[src/rtl/instruction_fetch_unit.sv]
// RV32I fetch stage: owns the PC, issues in-order imem requests, buffers responses and drains stale ones after a redirect.
// Optional build macro FETCH_MISALIGN_TRAP_EN: misaligned redirect targets raise a sticky fetch_misaligned trap.
module instruction_fetch_unit #(
  parameter logic [31:0] RESET_PC  = 32'h0000_0000,
  parameter int unsigned BUF_DEPTH = 2
) (
  input  logic        clk,
  input  logic        reset,
  input  logic        stall,
  input  logic        redirect_valid,
  input  logic [31:0] redirect_pc,
  output logic        imem_req_valid,
  output logic [31:0] imem_req_addr,
  input  logic        imem_req_ready,
  input  logic        imem_resp_valid,
  input  logic [31:0] imem_resp_data,
  output logic [96:0] if_packet,
`ifdef FETCH_MISALIGN_TRAP_EN
  output logic        fetch_misaligned,
`endif
  output logic        if_valid
);

  localparam int unsigned PTR_W = $clog2(BUF_DEPTH);
  localparam int unsigned CNT_W = $clog2(BUF_DEPTH + 1);
  localparam logic [CNT_W:0] CAP = (CNT_W + 1)'(BUF_DEPTH);

  typedef enum logic {RUN, DRAIN} state_e;

  state_e           state_q, state_d;
  logic [31:0]      pc_q, pc_d;
  logic             epoch_q, epoch_d;
  logic             trap_q, trap_d;
  logic [CNT_W-1:0] outstanding_q, outstanding_d;
  logic [CNT_W-1:0] drop_cnt_q, drop_cnt_d;
  logic [CNT_W-1:0] occ_q, occ_d;
  logic [PTR_W-1:0] rd_ptr_q, rd_ptr_d;
  logic [PTR_W-1:0] wr_ptr_q, wr_ptr_d;
  logic [PTR_W-1:0] tag_rd_q, tag_rd_d;
  logic [PTR_W-1:0] tag_wr_q, tag_wr_d;

  logic [31:0] tag_mem       [BUF_DEPTH];
  logic [31:0] buf_pc_mem    [BUF_DEPTH];
  logic [31:0] buf_instr_mem [BUF_DEPTH];
  logic        buf_epoch_mem [BUF_DEPTH];

  logic [31:0]  target_pc;
  logic         target_misaligned;
  logic         pop, push, accept, resp_take, resp_drop;
  logic [CNT_W:0] in_use;

`ifdef FETCH_MISALIGN_TRAP_EN
  assign target_pc         = redirect_pc;
  assign target_misaligned = |redirect_pc[1:0];
  assign fetch_misaligned  = trap_q;
`else
  logic unused_redirect_lsbs;
  assign target_pc            = {redirect_pc[31:2], 2'b00};
  assign target_misaligned    = 1'b0;
  assign unused_redirect_lsbs = ^redirect_pc[1:0];
`endif

  // Handshakes and outputs. A slot freed by this cycle's pop is reusable at once,
  // which is what sustains one fetch per cycle with a two-entry budget.
  always_comb begin
    if_valid       = !reset && (occ_q != '0) && !trap_q;
    pop            = if_valid && !stall && !redirect_valid;
    in_use         = (CNT_W + 1)'(outstanding_q) + (CNT_W + 1)'(occ_q) - (CNT_W + 1)'(pop);
    imem_req_valid = !reset && !redirect_valid && !trap_q && (in_use < CAP);
    imem_req_addr  = pc_q;
    accept         = imem_req_valid && imem_req_ready;
    resp_take      = imem_resp_valid && (outstanding_q != '0);
    resp_drop      = resp_take && (state_q == DRAIN);
    push           = resp_take && !resp_drop && !redirect_valid;
    if_packet      = '0;
    if (if_valid) begin
      if_packet = {buf_pc_mem[rd_ptr_q], buf_pc_mem[rd_ptr_q] + 32'd4,
                   buf_instr_mem[rd_ptr_q], buf_epoch_mem[rd_ptr_q]};
    end
  end

  // NOTE: every signal written here gets a default first, so no path can leave one unassigned and infer a latch.
  always_comb begin
    pc_d          = pc_q;
    epoch_d       = epoch_q;
    trap_d        = trap_q;
    outstanding_d = outstanding_q + CNT_W'(accept) - CNT_W'(resp_take);
    drop_cnt_d    = drop_cnt_q;
    occ_d         = occ_q + CNT_W'(push) - CNT_W'(pop);
    rd_ptr_d      = rd_ptr_q;
    wr_ptr_d      = wr_ptr_q;
    tag_rd_d      = tag_rd_q;
    tag_wr_d      = tag_wr_q;

    if (accept) begin
      pc_d     = pc_q + 32'd4;
      tag_wr_d = tag_wr_q + PTR_W'(1);
    end
    if (resp_take) tag_rd_d   = tag_rd_q + PTR_W'(1);
    if (resp_drop) drop_cnt_d = drop_cnt_q - CNT_W'(1);
    if (push)      wr_ptr_d   = wr_ptr_q + PTR_W'(1);
    if (pop)       rd_ptr_d   = rd_ptr_q + PTR_W'(1);

    // Everything still in flight after this cycle belongs to the old path.
    if (redirect_valid) begin
      pc_d       = target_pc;
      epoch_d    = ~epoch_q;
      trap_d     = target_misaligned;
      drop_cnt_d = outstanding_d;
      occ_d      = '0;
      rd_ptr_d   = '0;
      wr_ptr_d   = '0;
    end

    state_d = (drop_cnt_d != '0) ? DRAIN : RUN;
  end

  // NOTE: state registers use non-blocking assignments so every flop samples pre-edge values.
  always_ff @(posedge clk) begin
    if (reset) begin
      state_q       <= RUN;
      pc_q          <= RESET_PC;
      epoch_q       <= 1'b0;
      trap_q        <= 1'b0;
      outstanding_q <= '0;
      drop_cnt_q    <= '0;
      occ_q         <= '0;
      rd_ptr_q      <= '0;
      wr_ptr_q      <= '0;
      tag_rd_q      <= '0;
      tag_wr_q      <= '0;
    end else begin
      state_q       <= state_d;
      pc_q          <= pc_d;
      epoch_q       <= epoch_d;
      trap_q        <= trap_d;
      outstanding_q <= outstanding_d;
      drop_cnt_q    <= drop_cnt_d;
      occ_q         <= occ_d;
      rd_ptr_q      <= rd_ptr_d;
      wr_ptr_q      <= wr_ptr_d;
      tag_rd_q      <= tag_rd_d;
      tag_wr_q      <= tag_wr_d;
    end
  end

  // NOTE: storage arrays carry no reset; the occupancy counters and pointers decide what is valid.
  always_ff @(posedge clk) begin
    if (accept) tag_mem[tag_wr_q] <= pc_q;
    if (push) begin
      buf_pc_mem[wr_ptr_q]    <= tag_mem[tag_rd_q];
      buf_instr_mem[wr_ptr_q] <= imem_resp_data;
      buf_epoch_mem[wr_ptr_q] <= epoch_q;
    end
  end

endmodule
[config.mk]
export PLATFORM = ihp-sg13g2
export DESIGN_NAME = instruction_fetch_unit
export DESIGN_NICKNAME = d
export VERILOG_FILES = /design/src/rtl/instruction_fetch_unit.sv
export SDC_FILE = /design/constraint.sdc
export NUM_CORES = 1
export LEC_CHECK = 0
export ABC_AREA = 0
export BUFFER_PORTS_ARGS = -buffer_cell sg13g2_buf_2
export CAP_MARGIN = 10
export CORE_ASPECT_RATIO = 1.5
export CORE_MARGIN = 20
export CORE_UTILIZATION = 30
export DETAILED_ROUTE_END_ITERATION = 8
export PLACE_DENSITY_LB_ADDON = 0.1
export RECOVER_POWER = 50
export SYNTH_ARGS = -nofsm -noshare
export SYNTH_HDL_FRONTEND = slang
export SYNTH_SLANG_ARGS = --single-unit
[constraint.sdc]
create_clock -name clk -period 3.3 [get_ports clk]
set_input_delay 0 -clock clk [delete_from_list [all_inputs] [get_ports clk]]
set_output_delay 0 -clock clk [all_outputs]
set_load 0.05 [all_outputs]
==> impl_metrics.env <==
export IMPL_outcome="finished clean"
export IMPL_wl_per_cell_um=25.8
export IMPL_period_minus_slack_ns=2.43
export IMPL_cts_tree="built"
export IMPL_fin_skew_ns=0.00496
export IMPL_synth_top_cells_by_area="dfrbpq_1 53%, mux2_1 10%, a21oi_1 7.0%"
export IMPL_clk_pin_slew_ns=0.02
export IMPL_drt_pass1_iter_count=4
export IMPL_ctsRootBufferMaster="buf_16"
export IMPL_max_vdd_ir_drop_mv=6.28
export IMPL_maxSlewViolCount=0
export IMPL_ys_warnings_count=1
export IMPL_boundaryPins=201
export IMPL_clk_insertion_delay_late_ns=0.26
export IMPL_register_bit_count_reported_by_yosys=230
export IMPL_worst_setup_path_endpoint="if_packet[63]"
export IMPL_ctsLongestPathBuffers=3
export IMPL_num_nets_final=1819
export IMPL_route_antenna_remaining_nets=0
export IMPL_globalplace_congestion=0.515
export IMPL_chipHeight_um=366
export IMPL_setup_worst_path_start_class="flip-flop"
export IMPL_die_area_um2=94200
export IMPL_floorplan_tapcells=0
export IMPL_syn2layout_area_growth_pct=28.6
export IMPL_antennaDiodeCount=0
export IMPL_die_x_um=257
export IMPL_reg2reg_slack_ns=1.23
export IMPL_worst_slew_pin_slew_ns=0.657
export IMPL_setup_viol_count_final=0
export IMPL_mappedNetlistArea_um2=21300
export IMPL_critPathArrivalTime_ns=2.43
export IMPL_p_leak_uw=2.78
export IMPL_grt_antenna_before_repair=0
export IMPL_leading_area_contributor_after_synthesis="dfrbpq_1"
export IMPL_gr_usage_all_layers_pct=6.34
export IMPL_final_min_period_over_clock_period_pct=73.7
export IMPL_report_final_hold_viol_count=0
export IMPL_slew_limit_headroom_pct=73.8
export IMPL_synth_cells=1209
export IMPL_ff2ff_path_depth=6
export IMPL_detailroute_via_count=9305
export IMPL_first_global_vias=10303
export IMPL_timing_critical_path_fanout_max=8
export IMPL_drt_drc_violations_left=0
export IMPL_coreArea_um2=69700
export IMPL_initial_core_util_pct=30.5
export IMPL_placementRows=85
export IMPL_max_freq_mhz=411
export IMPL_final_non_filler_cells=1751
export IMPL_grt_overflow_total=0
export IMPL_drt_total_wl_mm=45.2
export IMPL_drive_above_1_share_pct=9.08
export IMPL_drv_fanout=0
export IMPL_reg2reg_from="outstanding_q[0]"
export IMPL_worstPathRequired_ns=3.30
export IMPL_cts_buffers_inserted=38
export IMPL_drt_first_iter_violations=315
export IMPL_worst_setup_path_end_kind="primary output"
export IMPL_synth_top_area_share_pct=53.0
export IMPL_post_synth_num_cell_types=33
export IMPL_cts_repair_resized=0
export IMPL_totalNegativeSetupSlack_ns=0
export IMPL_placement_io_buffers=192
export IMPL_reg2reg_to="buf_instr_mem[0][22]"
export IMPL_post_dp_hpwl_mm=36.0
export IMPL_wire_length_of_the_first_global_routing_pass_mm=69.2
export IMPL_hold_path_class="in -> reg"
export IMPL_clock_sinks=230
export IMPL_numPlacedInstances=1646
export IMPL_grt_setup_unrepaired="no"
export IMPL_pin_count_of_the_biggest_net_entering_global_routing=9
export IMPL_vias_per_cell=5.31
export IMPL_ys_seq_area_share_pct=53.0
export IMPL_syn_area_per_cell_um2=17.6
export IMPL_htree_levels=3
export IMPL_max_cap_violations=0
export IMPL_power_density_nw_per_um2=287
export IMPL_n_fill_cell=4454
export IMPL_worst_setup_path_type="reg -> out"
[metal layers]
layer | routed length (um) | part of all wire (%) | track usage [%]
Metal5 | 0 | 0 | 0
Metal4 | 289 | 0.64 | 0
Metal3 | 22300 | 49 | 11.2
Metal2 | 22600 | 50 | 14.4
[repair_timing]
action,CTS,global route
hold buffers,63,0
endpoints found under the hold margin,95,0
setup buffers,0,0
[state kept, by name, indices dropped and copies added (netlist names), named ones only]
register / flops
outstanding_q: 2
wr_ptr_q: 1
buf_pc_mem: 60
imem_req_addr: 30
tag_wr_q: 1
epoch_q: 1
buf_instr_mem: 64
state_q: 1
tag_mem: 60
tag_rd_q: 1
rd_ptr_q: 1
occ_q: 2
buf_epoch_mem: 2
drop_cnt_q: 2
[kinds of logic (layout without fill, tap and decap cells)]
group	Yosys count	in the layout	synth area share, %
AO/OA/AOI/OAI	247	247	11.0
XOR/XNOR	29	29	1.98
buffers and inverters	120	428	4.89
flip-flops	230	230	53.0
multiplexers	120	120	10.3
other	2	236	0.0683
AND/OR/NAND/NOR	461	461	18.8
[cell type report]
| cell class | count | area (um^2) | share of cell area, % |
|---|---|---|---|
| multi-input combinational | 857 | 8930 | 32.7 |
| clock buffer | 41 | 1860 | 6.81 |
| timing repair buffer | 370 | 3460 | 12.7 |
| sequential | 230 | 11300 | 41.2 |
| tie | 236 | 1710 | 6.27 |
| inverter | 16 | 87.1 | 0.319 |
| clock inverter | 1 | 7.26 | 0.0266 |
[worst min path at each step]
stage / cells after the start / slack [ns] / endpoint / from
CTS: 4 / 0.03 / rd_ptr_q / stall
global placement: 3 / 0.18 / imem_req_addr[12] / redirect_pc[12]
global route: 4 / 0.04 / rd_ptr_q / stall
floorplan: 2 / 0.11 / imem_req_addr[12] / redirect_pc[12]
finish: 4 / 0.05 / rd_ptr_q / stall
detailed placement: 3 / 0.19 / imem_req_addr[13] / redirect_pc[13]
[cells in the final DEF, fill, tap and decap left out]
master         instances
nand2b_1              18
nor3_1                24
nand4_1               25
nor4_1                 5
nor2_2                 1
dfrbpq_1             230
inv_1                 16
mux2_1               118
buf_1                193
nor2_1               149
xor2_1                12
or3_1                  4
xnor2_1               17
buf_16                41
and2_1                49
buf_2                114
inv_2                  1
a22oi_1               13
a21oi_1              163
nand2_1               45
tielo                  6
and4_1                 7
and3_1                12
dlygate4sd3_1         63
nand3_1               24
tiehi                230
o21ai_1               54
nor2b_1               91
mux2_2                 2
or2_1                  6
a21o_1                 9
a221oi_1               8
nand3b_1               1
[critical path, cell delays in order (launching register included)]
cell and delay [ns]:
dfrbpq_1 0.21, buf_1 0.17, buf_1 0.20, buf_1 0.17
buf_1 0.17, nand4_1 0.11, o21ai_1 0.10, and4_1 0.25
buf_1 0.19, nand4_1 0.18, xor2_1 0.15, nor2_1 0.10
buf_2 0.17
[stage by stage]
step | cell area, um^2 | worst slack, ns | hold slack (ns) | total power [uW] | util (%)
floorplan | 23000 | 1.63 | 0.111 | 4930 | -
global placement | 24600 | 1.11 | 0.182 | 5140 | 35.3
detailed placement | 24600 | 1.12 | 0.188 | 5150 | 35.3
CTS | 27500 | 0.803 | 0.0262 | 7930 | 39.5
global route | 27300 | 0.591 | 0.0447 | 8150 | 39.2
finish | 27300 | 0.867 | 0.0538 | 7850 | 39.2
[power by group]
| group | switching, uW | total, uW | internal, uW |
|---|---|---|---|
| registers | 128 | 4360 | 4230 |
| clock network | 891 | 2700 | 1810 |
| logic | 402 | 793 | 391 |
[synth_stat cells]
cell and n:
nor4_1 5, nor2b_1 91, a21o_1 9, nand2b_1 18
or3_1 4, and4_1 7, nor3_2 1, a22oi_1 13
nand4_1 25, buf_2 25, a221oi_1 8, or2_1 6
nand3b_1 1, mux2_1 118, tielo 1, tiehi 1
buf_1 63, a21oi_1 163, nor2_1 149, and2_1 49
dfrbpq_1 230, xnor2_1 17, inv_1 16, nor2_2 1
and3_1 12, buf_8 4, mux2_2 2, nand2_1 45
buf_4 12, nand3_1 24, o21ai_1 54, nor3_1 23
xor2_1 12
No activity file was read; power rests on OpenSTA's default activity.
